==> src/rtl/cordic_rotate_if.sv <==
// rtl/cordic_rotate_if.sv - start/done operand and result bundle for cordic_rotate
interface cordic_rotate_if;
  logic        i_start;
  logic [31:0] ix;
  logic [31:0] iy;
  logic [31:0] iz;
  logic        o_busy;
  logic        o_done;
  logic [31:0] o_x;
  logic [31:0] o_y;
  logic [31:0] o_z;

  modport master (
    output i_start, ix, iy, iz,
    input  o_busy, o_done, o_x, o_y, o_z
  );

  modport slave (
    input  i_start, ix, iy, iz,
    output o_busy, o_done, o_x, o_y, o_z
  );
endinterface

==> src/rtl/cordic_rotate.sv <==
// rtl/cordic_rotate.sv - iterative circular CORDIC, rotation mode, one micro-rotation per clock
module cordic_rotate #(
  parameter int ITERATION = 16
) (
  input  logic           clk,
  input  logic           rst_n,
  cordic_rotate_if.slave bus
);

  typedef enum logic [1:0] {IDLE, ROT, OUT} state_t;

  state_t             state, state_nxt;
  logic signed [33:0] x_r, y_r;
  logic        [31:0] z_r;
  logic        [4:0]  cnt;
  logic        [31:0] o_x_r, o_y_r, o_z_r;
  logic               start_cap;
  logic               last_step;
  logic               fold;
  logic               d_pos;
  logic signed [33:0] x_sh, y_sh;
  logic signed [33:0] ix_ext, iy_ext;
  logic        [31:0] atan_i;

  function automatic logic [31:0] atan_lut(input logic [4:0] i);
    case (i)
      5'd0:  atan_lut = 32'h20000000;
      5'd1:  atan_lut = 32'h12E4051E;
      5'd2:  atan_lut = 32'h09FB385B;
      5'd3:  atan_lut = 32'h051111D4;
      5'd4:  atan_lut = 32'h028B0D43;
      5'd5:  atan_lut = 32'h0145D7E1;
      5'd6:  atan_lut = 32'h00A2F61E;
      5'd7:  atan_lut = 32'h00517C55;
      5'd8:  atan_lut = 32'h0028BE53;
      5'd9:  atan_lut = 32'h00145F2F;
      5'd10: atan_lut = 32'h000A2F98;
      5'd11: atan_lut = 32'h000517CC;
      5'd12: atan_lut = 32'h00028BE6;
      5'd13: atan_lut = 32'h000145F3;
      5'd14: atan_lut = 32'h0000A2FA;
      5'd15: atan_lut = 32'h0000517D;
      5'd16: atan_lut = 32'h000028BE;
      5'd17: atan_lut = 32'h0000145F;
      5'd18: atan_lut = 32'h00000A30;
      5'd19: atan_lut = 32'h00000518;
      5'd20: atan_lut = 32'h0000028C;
      5'd21: atan_lut = 32'h00000146;
      5'd22: atan_lut = 32'h000000A3;
      5'd23: atan_lut = 32'h00000051;
      5'd24: atan_lut = 32'h00000029;
      5'd25: atan_lut = 32'h00000014;
      5'd26: atan_lut = 32'h0000000A;
      5'd27: atan_lut = 32'h00000005;
      5'd28: atan_lut = 32'h00000003;
      5'd29: atan_lut = 32'h00000001;
      default: atan_lut = 32'h00000000;
    endcase
  endfunction

  // Clamp the 34-bit guard-banded value into the 32-bit signed output range.
  function automatic logic [31:0] sat34(input logic signed [33:0] v);
    if (v[33:31] == 3'b000 || v[33:31] == 3'b111)
      sat34 = v[31:0];
    else if (v[33])
      sat34 = 32'h80000000;
    else
      sat34 = 32'h7FFFFFFF;
  endfunction

  assign start_cap = bus.i_start && (state != ROT);
  assign last_step = (cnt == 5'(ITERATION));
  assign fold      = bus.iz[31] ^ bus.iz[30];
  assign ix_ext    = signed'({{2{bus.ix[31]}}, bus.ix});
  assign iy_ext    = signed'({{2{bus.iy[31]}}, bus.iy});
  assign d_pos     = ~z_r[31];
  assign x_sh      = x_r >>> cnt;
  assign y_sh      = y_r >>> cnt;
  assign atan_i    = atan_lut(cnt);

  always_ff @(posedge clk or negedge rst_n) begin
    if (!rst_n) state <= IDLE;
    else        state <= state_nxt;
  end

  always_comb begin
    state_nxt = state;
    case (state)
      IDLE:    if (bus.i_start) state_nxt = ROT;
      ROT:     if (last_step)   state_nxt = OUT;
      OUT:     state_nxt = bus.i_start ? ROT : IDLE;
      default: state_nxt = IDLE;
    endcase
  end

  always_ff @(posedge clk or negedge rst_n) begin
    if (!rst_n) begin
      x_r   <= '0;
      y_r   <= '0;
      z_r   <= '0;
      cnt   <= '0;
      o_x_r <= '0;
      o_y_r <= '0;
      o_z_r <= '0;
    end else if (start_cap) begin
      // Angles in quadrants 2/3 are folded by 180 deg so the iteration range covers them.
      x_r <= fold ? -ix_ext : ix_ext;
      y_r <= fold ? -iy_ext : iy_ext;
      z_r <= fold ? (bus.iz ^ 32'h80000000) : bus.iz;
      cnt <= '0;
    end else if (state == ROT) begin
      if (last_step) begin
        o_x_r <= sat34(x_r);
        o_y_r <= sat34(y_r);
        o_z_r <= z_r;
      end else begin
        x_r <= d_pos ? (x_r - y_sh) : (x_r + y_sh);
        y_r <= d_pos ? (y_r + x_sh) : (y_r - x_sh);
        z_r <= d_pos ? (z_r - atan_i) : (z_r + atan_i);
        cnt <= cnt + 5'd1;
      end
    end
  end

  assign bus.o_busy = (state == ROT);
  assign bus.o_done = (state == OUT);
  assign bus.o_x    = o_x_r;
  assign bus.o_y    = o_y_r;
  assign bus.o_z    = o_z_r;

endmodule

==> src/flat_wrapper.sv <==
// flat-port wrapper written by rule: the top's interface ports become plain ports
module cordic_rotate_flat 
#(
  parameter int ITERATION = 16
)
  (clk, rst_n, bus_i_start, bus_ix, bus_iy, bus_iz, bus_o_busy, bus_o_done, bus_o_x, bus_o_y, bus_o_z);
  cordic_rotate_if bus_i ();
  input  logic clk;
  input  logic rst_n;
  input wire logic [$bits(bus_i.i_start)-1:0] bus_i_start;
  input wire logic [$bits(bus_i.ix)-1:0] bus_ix;
  input wire logic [$bits(bus_i.iy)-1:0] bus_iy;
  input wire logic [$bits(bus_i.iz)-1:0] bus_iz;
  output wire logic [$bits(bus_i.o_busy)-1:0] bus_o_busy;
  output wire logic [$bits(bus_i.o_done)-1:0] bus_o_done;
  output wire logic [$bits(bus_i.o_x)-1:0] bus_o_x;
  output wire logic [$bits(bus_i.o_y)-1:0] bus_o_y;
  output wire logic [$bits(bus_i.o_z)-1:0] bus_o_z;
  assign bus_i.i_start = bus_i_start;
  assign bus_i.ix = bus_ix;
  assign bus_i.iy = bus_iy;
  assign bus_i.iz = bus_iz;
  assign bus_o_busy = bus_i.o_busy;
  assign bus_o_done = bus_i.o_done;
  assign bus_o_x = bus_i.o_x;
  assign bus_o_y = bus_i.o_y;
  assign bus_o_z = bus_i.o_z;
  cordic_rotate #(.ITERATION(ITERATION)) u_core (.clk(clk), .rst_n(rst_n), .bus(bus_i));
endmodule
==> config.mk <==
export PLATFORM = ihp-sg13g2
export DESIGN_NAME = cordic_rotate_flat
export DESIGN_NICKNAME = d
export VERILOG_FILES = /design/src/rtl/cordic_rotate_if.sv /design/src/rtl/cordic_rotate.sv /design/src/flat_wrapper.sv
export SDC_FILE = /design/constraint.sdc
export NUM_CORES = 1
export LEC_CHECK = 0
export BUFFER_PORTS_ARGS = -buffer_cell sg13g2_buf_4
export CAP_MARGIN = 15
export CORE_MARGIN = 22
export CORE_UTILIZATION = 45
export CTS_CLUSTER_DIAMETER = 200
export DETAILED_ROUTE_END_ITERATION = 16
export PLACE_DENSITY_LB_ADDON = 0.25
export SYNTH_ARGS = -nofsm -noshare
export SYNTH_HDL_FRONTEND = slang
export SYNTH_SLANG_ARGS = --single-unit
==> constraint.sdc <==
create_clock -name clk -period 8.8 [get_ports clk]
set_clock_uncertainty 0.15 [all_clocks]
set_input_delay 1.32 -clock clk [delete_from_list [all_inputs] [get_ports clk]]
set_output_delay 1.32 -clock clk [all_outputs]
set_load 0.02 [all_outputs]
# == Word level (Yosys, flattened, before mapping) ==
# Memory sizes are Yosys's and may differ from the RTL's.
# Cells that the tools add are included.
# totals
reg_bits,203
latchBits,0
ram_bits,0
mem_bits_ro,960
in_bits,99
out_inout_bits,98
word_cells,68
mem_count,1
# memory_table
name,depth,word_bits,read_ports,rd_clocked_by_memory_dff,wr,line,source
(name not given),32,30,1,0,0,cordic_rotate.sv:26,case (i)
# classes
n_addsub,9
multipliers,0
div_mod_pow,0
magnitude_cmp,0
eq_ne,9
shifts,2
n_mux,26
bitwise,3
n_reduce_logical,10
# op_table
operator,n
34-bit 2-to-1 mux,10
32-bit 2-to-1 mux,9
34-bit adder,2
32-bit negator with 34-bit output,2
34-bit by 5-bit >>> shifter with 34-bit output,2
34-bit subtractor,2
32-bit adder,1
32-bit subtractor,1
5-bit 2-to-1 mux,3
"3-bit == test, second input constant",2
3-bit zero test,2
"2-bit by 1-bit inequality test with 1-bit output, second input constant",3
2-bit one-hot mux with 3 select lines,1
"5-bit by 1-bit adder with 5-bit output, second input constant",1
"5-bit == test, second input constant",1
2-bit 2-to-1 mux,2
2-bit AND reduction,2
3-bit AND reduction,1
"2-bit by 1-bit == test with 1-bit output, second input constant",1
"2-bit == test, second input constant",1
2-bit zero test,1
1-bit logical OR,2
"2-bit inequality test, second input constant",1
1-bit inverter,2
other kinds (4),4

# == Logic depth before layout (Yosys ltp) ==
# Gate-level depths: netlist (run 1).
# depth
word_depth,6
ltp_mapped,39
ltp_nobuf,26

# == Worst setup path after synthesis (run 1) ==
# No wires, ideal clock.
# synth_timing
path_kind,reg-to-reg
startpoint,reg u_core.cnt[0]
endpoint,reg u_core.x_r[33]
setup_ps,135
arrival_time_ps,4393
required_ps,8515
slack_ps,4122
stages_incl_launch_ff,37
n_path_buf,10
synth_period_minus_slack_ps,4678
cell_sequence,dfrbpq_1 -> buf_16 -> buf_16 -> buf_16 -> mux2_2 -> nand3_1 -> nand4_1 -> nor4_2 -> nand3_1 -> buf_4 -> or4_1 -> buf_4 -> nor4_2 -> buf_2 -> and2_1 -> buf_1 -> mux2_1 -> a221oi_1 -> buf_1 -> nand4_1 -> and2_1 -> and4_1 -> nor4_2 -> a21o_1 -> and4_1 -> buf_8 -> a21o_1 -> a21o_2 -> a22oi_1 -> or3_1 -> buf_4 -> a221oi_1 -> or3_2 -> a21oi_1 -> or3_1 -> and4_1 -> nor4_2
# synth_via
elab_chain_len,6
elab_cells_between_ends,10
cone_classes,add/sub: 2; eq/ne: 2; shift: 1; mux: 4; reduce/logical: 1
# synth_rtl
item,line,source
from (decl),cordic_rotate.sv:15,logic [4:0] cnt;
from (signal assigned),cordic_rotate.sv:120,cnt <= cnt + 5'd1;
34-bit by 5-bit >>> shifter with 34-bit output,cordic_rotate.sv:78,assign y_sh = y_r >>> cnt;
34-bit subtractor or 34-bit adder (tied branches),cordic_rotate.sv:117,x_r <= d_pos ? (x_r - y_sh) : (x_r + y_sh);
34-bit 2-to-1 mux,cordic_rotate.sv:117,
34-bit 2-to-1 mux,cordic_rotate.sv:112,if (last_step) begin
34-bit 2-to-1 mux,cordic_rotate.sv:111,end else if (state == ROT) begin
34-bit 2-to-1 mux,cordic_rotate.sv:105,end else if (start_cap) begin
to (signal assigned),cordic_rotate.sv:107,x_r <= fold ? -ix_ext : ix_ext;
to (signal assigned),cordic_rotate.sv:117,
to (decl),cordic_rotate.sv:13,"logic signed [33:0] x_r, y_r;"
# Several ways; a longest one is shown, not always the timed one. The select of a mux whose other input is x is not followed.
# A chain may end at the register's enable or synchronous reset.

# == Worst setup path in the final report (run 1) ==
# Same ends and word-level chain as after synthesis.

==> results of run 1 <==
-- layout by cell type, fill, tap and decap left out, types with 84 or more instances in the layout --
cell type	synthesis	layout
a21oi_1	379	379
a221oi_1	84	84
and2_1	98	98
buf_1	304	382
buf_4	36	196
dfrbpq_1	203	203
inv_1	121	121
mux2_1	166	166
nand2_1	279	279
nand3_1	105	105
nor2_1	424	424
nor3_1	85	85
o21ai_1	288	288
xnor2_1	182	182
-- kinds of logic (layout without fill, tap and decap cells) --
kind of cell              count (synthesis)  count (layout)  synth area share [%]
xor gates and xnor gates                255             255                 8.098
buffers and inverters                   607             736                 12.57
AOI/OAI and AO/OA                       894             894                 19.60
DFF                                     203             203                 21.76
muxes                                   225             225                 11.43
and+or+nand+nor                        1386            1386                 26.54
-- flip-flops by register name (all words and copies together), names as in the netlist --
name and flops:
u_core.x_r 34, u_core.y_r 34, u_core.bus.o_x 32, u_core.bus.o_y 32, u_core.bus.o_z 32, u_core.z_r 32
u_core.cnt 5, u_core.state 2
-- worst max-delay path by stage --
stage,slack (ns),from,cells past startpoint,endpoint
6_report,2.42,u_core.cnt[0],31,u_core.x_r[33]
5_1_grt,2.04,u_core.cnt[0],31,u_core.x_r[33]
3_5_place_dp,2.53,u_core.cnt[0],31,u_core.x_r[33]
2_1_floorplan,4.12,u_core.cnt[0],36,u_core.x_r[33]
3_3_place_gp,2.67,u_core.cnt[0],31,u_core.x_r[33]
4_1_cts,2.49,u_core.cnt[0],31,u_core.x_r[33]
-- per-layer routing --
metal   part of all wire [%]  GRT usage (%)  up-vias
Metal3                    46          19.26     1184
Metal5                  0.64        0.06465        -
Metal2                    46          26.39    11850
Metal1                     -              -    12720
Metal4                   7.8          1.098       95
-- through the flow --
| stage | utilization (%) | hold WS (ns) |
|---|---|---|
| after global routing | 47.31 | 0.1719 |
| after detailed placement | 45.78 | 0.1454 |
| after CTS | 47.31 | 0.1554 |
| after global placement | 45.78 | 0.1406 |
| after floorplan | - | 0.1213 |
| final | 47.31 | 0.1504 |
-- area by class of cell --
cell class / instances / area, µm²
Fill cell: 6280 / 53240
Multi-Input combinational cell: 2760 / 30020
Sequential cell: 203 / 9945
Timing Repair Buffer: 578 / 5617
Clock buffer: 34 / 1542
Inverter: 124 / 680.4
-- worst max-delay path: cells and delay by family (launching register included) --
kind / cells / cell delay, ns
muxes: 3 / 0.69
buffers and inverters: 5 / 1.25
and+or+nand+nor: 15 / 2.94
AOI/OAI and AO/OA: 8 / 0.97
DFF: 1 / 0.22
==> metrics.yaml, run 1 <==
cts_tree: "built"
hold_start: "u_core.bus.o_x[30]"
fmax_mhz: 156.8
core_area_um2: 101000
nets: 3797
critPathMostFrequentCell: "buf_1"
slowest_stage: "or4_1"
placed_area_um2: 46260
die_area_um2: 131600
area_growth_pct: 4.585
postRouteAntennaNets: 0
die_h_um: 362.7
hold_buffers: 0
syn_area_um2: 45710
final_area_um2: 47810
clock_sinks: 203
cts.path.max_buffers: 3
io_pins: 197
drt-total-wl_um: 119600
r2r_end: "u_core.x_r[33]"
grt_antenna_before_repair: 0
ys_types: 42
rsz0062_at_grt: "false"
dp_slack_ns: 2.527
cp.arrival_ns: 6.36
tns_ns: 0
postCtsResizedCells: 0
worst_slew_pin_slew_ns: 0.7143
worstSetupPathType: "reg2reg"
relSlewSlack_pct: 71.51
drv_slew: 0
synthCells: 3570
rows: 84
numCtsBuffers: 31
nWellTaps: 0
clk_latency_ns: 0.27
rrSetupSlack_ns: 2.42
synth_area_leaders: "dfrbpq_1 22%, a21oi_1 7.5%, nor2_1 6.7%"
netlist.area_leader.share_pct: 21.76
ys.flop_type: "dfrbpq_1"
worstHoldEndpoint: "u_core.bus.o_x[30]"
period_needed_ns: 6.377
fanout_violations: 0
dr_wl_metal4_um: 9335
grt_pass1_wl_um: 178800
clk_pin_slew_ns: 0.03
hold_class: "reg2reg"
grt_use_total_pct: 11.51
via_per_inst: 6.988
die_w_um: 362.7
via_count: 25850
drtIter0Drc: 1881
place_hpwl_um: 98360
dr.pass1.iters: 5
grt_pass1_vias: 24950
synth_seq_cells: 203
setup_viol: 0
syn_nets: 3669
slowest_delay_ns: 0.38
yosys.area.top_type: "dfrbpq_1"
io_buffers: 196
place_inst: 3665
diodes: 0
drcViolationCount: 0
setup_ws_ns: 2.423
cts_setup_buffers: 0
critPathMaxFanout: 8
wl_per_cell_um: 32.34
ys_seq_area_share_pct: 21.76
start_util_pct: 45.24
gp_congestion: 0.5894
yosysMostFrequentCell: "nor2_1"
avgSynthCellArea_um2: 12.80
hold_depth: 2
final_cells: 3699
grt_overflow: 0
synth_warnings: 1
rr_worst_depth: 31
cp.required_ns: 8.78
metal2_length_um: 54470
drive_gt1_share_pct: 7.489
metal3_length_um: 55040
cap_violations: 0
startpoint_type: "flop"
crit-reg2reg-launch: "u_core.cnt[0]"
outcome: "finished, final reports clean"
hold_violations: 0
post-route-period-util_pct: 72.46
endpoint_kind: "flop"
cts_max_level: 2
synthTopCellsByCount: "424 x nor2_1, 379 x a21oi_1, 304 x buf_1"
grt_max_degree: 9
root_buffer: "buf_16"
Power of run 1 is left out: the tool's default activity adds up to more than one toggle a clock period on the data nets, which glitch-free logic cannot reach.
==> run 2: changes to the inputs <==
- ABC_AREA: default -> 1
- clock period: 8.8 -> 5.83 ns (I/O delays scaled with it)
==> metrics.yaml, run 2 <==
grt_max_degree: 9  # unchanged
holdWs_ns: 0.1406  # -0.009780 ns
die_w_um: 330.6  # -8.8%
cts_setup_buffers: 0  # unchanged
tns_ns: 0  # unchanged
netlist.area_leader.share_pct: 26.90  # +5.1 points
outcome: "finished, final reports clean"
dr_wl_metal4_um: 4975  # -47%
hold_start: "u_core.bus.o_z[4]"
final_common_cell: "nand2_1"
synth_area_leaders: "dfrbpq_1 27%, nand2_1 11%, o21ai_1 6.8%"
drtIter0Drc: 1241  # -34%
yosysMostFrequentCell: "nand2_1"
core_area_um2: 81100  # -20%
io_pins: 197  # unchanged
grt_antenna_before_repair: 0  # unchanged
area_growth_pct: 7.225
via_per_inst: 6.342  # -9.2%
dr.pass1.iters: 5  # unchanged
post-route-period-util_pct: 92.50  # +20 points
syn_area_um2: 36970  # -19%
reg_top3: "u_core.x_r x34, u_core.y_r x34"
wl_per_cell_um: 27.63  # -15%
setup_viol: 0  # unchanged
period_needed_ns: 5.393  # -0.9835 ns
rrSetupSlack_ns: 0.44  # -1.99 ns
synthTopCellsByCount: "555 x nand2_1, 322 x nor2_1, 277 x o21ai_1"
grt_pass1_vias: 20520  # -18%
grt_pass1_wl_um: 138300  # -23%
hold_class: "reg2reg"
grt_use_total_pct: 10.72  # -0.79 points
rows: 75  # -11%
ys_types: 38  # -9.5%
metal3_length_um: 42850  # -22%
gp_congestion: 0.5431  # -7.9%
place_hpwl_um: 75840  # -23%
crit_path_start: "u_core.cnt[0]"
clk_latency_ns: 0.27  # about the same
via_count: 20810  # -19%
yosys.area.top_type: "dfrbpq_1"
worstSetupPathType: "reg2reg"
drive_gt1_share_pct: 11.46  # +4.0 points
worst_slew_pin_slew_ns: 0.5687  # -0.1457 ns
nets: 3379  # -11%
startpoint_type: "flop"
io_buffers: 196  # unchanged
critPathMaxFanout: 8  # unchanged
die_area_um2: 109300  # -17%
avgSynthCellArea_um2: 12.34  # -3.7%
fmax_mhz: 185.4  # +18%
crit-reg2reg-launch: "u_core.cnt[0]"
clock_sinks: 203  # unchanged
relSlewSlack_pct: 77.32  # +5.8 points
rsz0062_at_grt: "false"
endpoint_kind: "flop"
ys.flop_type: "dfrbpq_1"
drcViolationCount: 0  # unchanged
drt-total-wl_um: 90670  # -24%
diodes: 0  # unchanged
fanout_violations: 0  # unchanged
grt_overflow: 0  # unchanged
cts_max_level: 2  # unchanged
slowest_stage: "dfrbpq_1"
hold_depth: 2  # unchanged
drv_slew: 0  # unchanged
metal2_length_um: 42530  # -22%
hold_violations: 0  # unchanged
ys_seq_area_share_pct: 26.90  # +5.1 points
rr_worst_depth: 42  # +35%
slowest_delay_ns: 0.27  # -0.11 ns
clk_pin_slew_ns: 0.03  # about the same
cap_violations: 0  # unchanged
start_util_pct: 45.58  # +0.35 points
numCtsBuffers: 31  # unchanged
final_cell_mix: "555 x nand2_1, 322 x nor2_1, 277 x o21ai_1"
critPathMostFrequentCell: "nand2_1"
cp.arrival_ns: 5.37  # -0.99 ns
r2r_end: "u_core.x_r[32]"
postCtsResizedCells: 0  # unchanged
root_buffer: "buf_16"
die_h_um: 330.6  # -8.8%
cts_tree: "built"
synthCells: 2997  # -16%
synth_seq_cells: 203  # unchanged
worstHoldEndpoint: "u_core.bus.o_z[4]"
hold_buffers: 0  # unchanged
syn_nets: 3096  # -16%
nWellTaps: 0  # unchanged
postRouteAntennaNets: 0  # unchanged
synth_warnings: 1  # unchanged
cp.required_ns: 5.81  # -2.97 ns
cts.path.max_buffers: 3  # unchanged
-- run 2: cell types whose count changed after synthesis, moves of 72 or more --
cell and delta:
a21oi_1 -145, a221oi_1 -72, and2_1 -78, buf_1 -206
buf_2 -80, inv_1 +117, mux2_1 -89, nand2_1 +276
nand3_1 +131, nor2_1 -102, nor3_1 -72, xnor2_1 -95
-- run 2: cell type report --
class	instances	area, µm²
fillers	4959	41460
multi-input cells	2320	21860
flip-flops and latches	203	9945
repair buffers	439	4612
inverters	285	1684
clock buffers	34	1542
-- run 2: stage by stage --
step	std cells	utilization, %	setup slack, ns	cell area, µm²
after floorplan	2997	-	1.610	36970
after global placement	3247	46.97	0.8367	38100
after detailed placement	3247	46.97	0.6336	38100
after CTS	3281	48.87	0.6035	39640
after global routing	3281	48.87	0.07102	39640
final	3281	48.87	0.4370	39640
-- run 2: worst max path at each step --
stage	endpoint	slack, ns	cells past startpoint
after detailed placement	u_core.x_r[32]	0.63	42
after CTS	u_core.x_r[32]	0.60	42
final	u_core.x_r[32]	0.44	42
after global routing	u_core.y_r[33]	0.07	51
after global placement	u_core.y_r[33]	0.84	52
after floorplan	u_core.x_r[31]	1.61	47
-- run 2: kinds of logic (layout without fill, tap and decap cells) --
family	Yosys count	in the layout	share of synthesized area, %
muxes	77	77	3.780
and+or+nand+nor	1420	1420	31.72
AOI/OAI and AO/OA	660	660	17.21
xor gates and xnor gates	163	163	6.401
DFF	203	203	26.90
buffers and inverters	474	758	13.98
-- run 2: critical path, delay by kind of cell, from the launching register on --
kind,cells,cell delay [ns]
AO/OA/AOI/OAI,4,0.50
flip-flops,1,0.27
AND/OR/NAND/NOR,31,3.46
buffers and inverters,6,0.70
XOR/XNOR,1,0.18
-- run 2: per-layer routing --
metal | track usage (%) | part of all wire, %
Metal2 | 24.33 | 47
Metal3 | 18.51 | 47
Metal4 | 0.5906 | 5.5
Metal5 | 0.03153 | 0.35
Power of run 2 is left out for the same reason.
==> run 3: changes to the inputs <==
- BUFFER_PORTS_ARGS: -buffer_cell sg13g2_buf_4 -> -buffer_cell sg13g2_buf_2
- GPL_TIMING_DRIVEN: default -> 1
==> metrics.yaml, run 3 (synthesis gave the netlist of run 2 again) <==
outcome: "finished, final reports clean"
numCtsBuffers: 31  # unchanged
drtIter0Drc: 1132  # -8.8%
slowest_stage: "dfrbpq_1"
cp.required_ns: 5.82  # about the same
drv_slew: 0  # unchanged
io_buffers: 196  # unchanged
worstSetupPathType: "reg2reg"
tns_ns: 0  # unchanged
die_w_um: 330.6  # unchanged
fin_util_pct: 47.60  # -1.3 points
slowest_delay_ns: 0.31  # +0.04 ns
rsz0062_at_grt: "false"
grt_pass1_wl_um: 138200  # about the same
cp.arrival_ns: 5.30  # -0.07 ns
cts_setup_buffers: 0  # unchanged
critPathMostFrequentCell: "nand2_2"
die_h_um: 330.6  # unchanged
hold_class: "reg2reg"
path_delay_family: "simple AND/OR/NAND/NOR gates"
grt_use_total_pct: 10.68  # -0.037 points
core_area_um2: 81100  # unchanged
diodes: 0  # unchanged
nets: 3384  # +0.15%
post-route-period-util_pct: 91.15  # -1.4 points
grt_max_degree: 9  # unchanged
final_cell_mix: "555 x nand2_1, 322 x nor2_1, 277 x o21ai_1"
nWellTaps: 0  # unchanged
postCtsResizedCells: 0  # unchanged
cts_max_level: 2  # unchanged
critPathMaxFanout: 8  # unchanged
postRouteAntennaNets: 0  # unchanged
clk_latency_ns: 0.28  # about the same
via_count: 20640  # -0.82%
drcViolationCount: 0  # unchanged
grt_pass1_vias: 20730  # +1.0%
clock_sinks: 203  # unchanged
fanout_violations: 0  # unchanged
relSlewSlack_pct: 72.03  # -5.3 points
die_area_um2: 109300  # unchanged
reg_top3: "u_core.x_r x34, u_core.y_r x34"
path_buf_inv: 3  # -3
hold_violations: 0  # unchanged
io_pins: 197  # unchanged
place_hpwl_um: 75610  # -0.30%
grt_overflow: 0  # unchanged
drive_gt1_share_pct: 11.38  # -0.078 points
cts.path.max_buffers: 3  # unchanged
hold_buffers: 0  # unchanged
dr.pass1.iters: 5  # unchanged
drt-total-wl_um: 90380  # -0.31%
clk_pin_slew_ns: 0.03  # about the same
cap_violations: 0  # unchanged
root_buffer: "buf_16"
final_common_cell: "nand2_1"
setup_viol: 0  # unchanged
startpoint_type: "flop"
endpoint_kind: "flop"
period_needed_ns: 5.314  # -0.07925 ns
area_growth_pct: 4.427
rows: 75  # unchanged
via_per_inst: 6.280  # -0.97%
start_util_pct: 45.58  # unchanged
cts_tree: "built"
gp_congestion: 0.5693  # +4.8%
worst_slew_pin_slew_ns: 0.7013  # +0.1326 ns
grt_antenna_before_repair: 0  # unchanged
fmax_mhz: 188.2  # +1.5%
wl_per_cell_um: 27.51  # -0.46%
==> run 3: layout make-up <==
class | instances | area, µm²
inverters | 285 | 1684
repair buffers | 444 | 3578
flip-flops and latches | 203 | 9945
multi-input cells | 2320 | 21860
fillers | 5139 | 42500
clock buffers | 34 | 1542
==> run 3: worst register-to-register path, delay by kind of cell, from the launching register on <==
family | cells | stage delay, ns
compound gates | 4 | 0.46
simple gates | 33 | 3.42
flops | 1 | 0.31
buf+inv | 3 | 0.56
xor+xnor | 2 | 0.33
==> run 3: per-layer routing <==
metal   up-vias  global-route usage (%)  routed length, µm
Metal5        -                       0                209
Metal1    10580                       -                  -
Metal2     9367                   24.19              42860
Metal3      660                   18.58              42960
Metal4       30                  0.5197               4352
==> run 3: path summary, 6_finish.rpt <==
check	start	end	cells after the start	slack [ns]
setup / recovery	u_core.cnt[1]	u_core.x_r[33]	42	0.52
hold reg to reg	u_core.bus.o_z[1]	u_core.bus.o_z[1]	2	0.14
max in group asynchronous	rst_n	u_core.bus.o_z[4]	5	3.63
hold / removal	u_core.bus.o_z[1]	u_core.bus.o_z[1]	2	0.14
min in group asynchronous	rst_n	u_core.bus.o_x[29]	1	0.71
setup reg to reg	u_core.cnt[1]	u_core.x_r[33]	42	0.52
==> run 3: metrics by stage <==
step / hold WS [ns] / area, µm² / setup WS [ns] / cells
3_5_place_dp: 0.1313 / 37060 / 0.6372 / 3252
6_report: 0.1371 / 38610 / 0.5162 / 3286
2_1_floorplan: 0.1207 / 36970 / 1.610 / 2997
4_1_cts: 0.1403 / 38610 / 0.6282 / 3286
3_3_place_gp: 0.1300 / 37060 / 0.8047 / 3252
5_1_grt: 0.1515 / 38610 / 0.03058 / 3286
Power of run 3 is left out for the same reason.
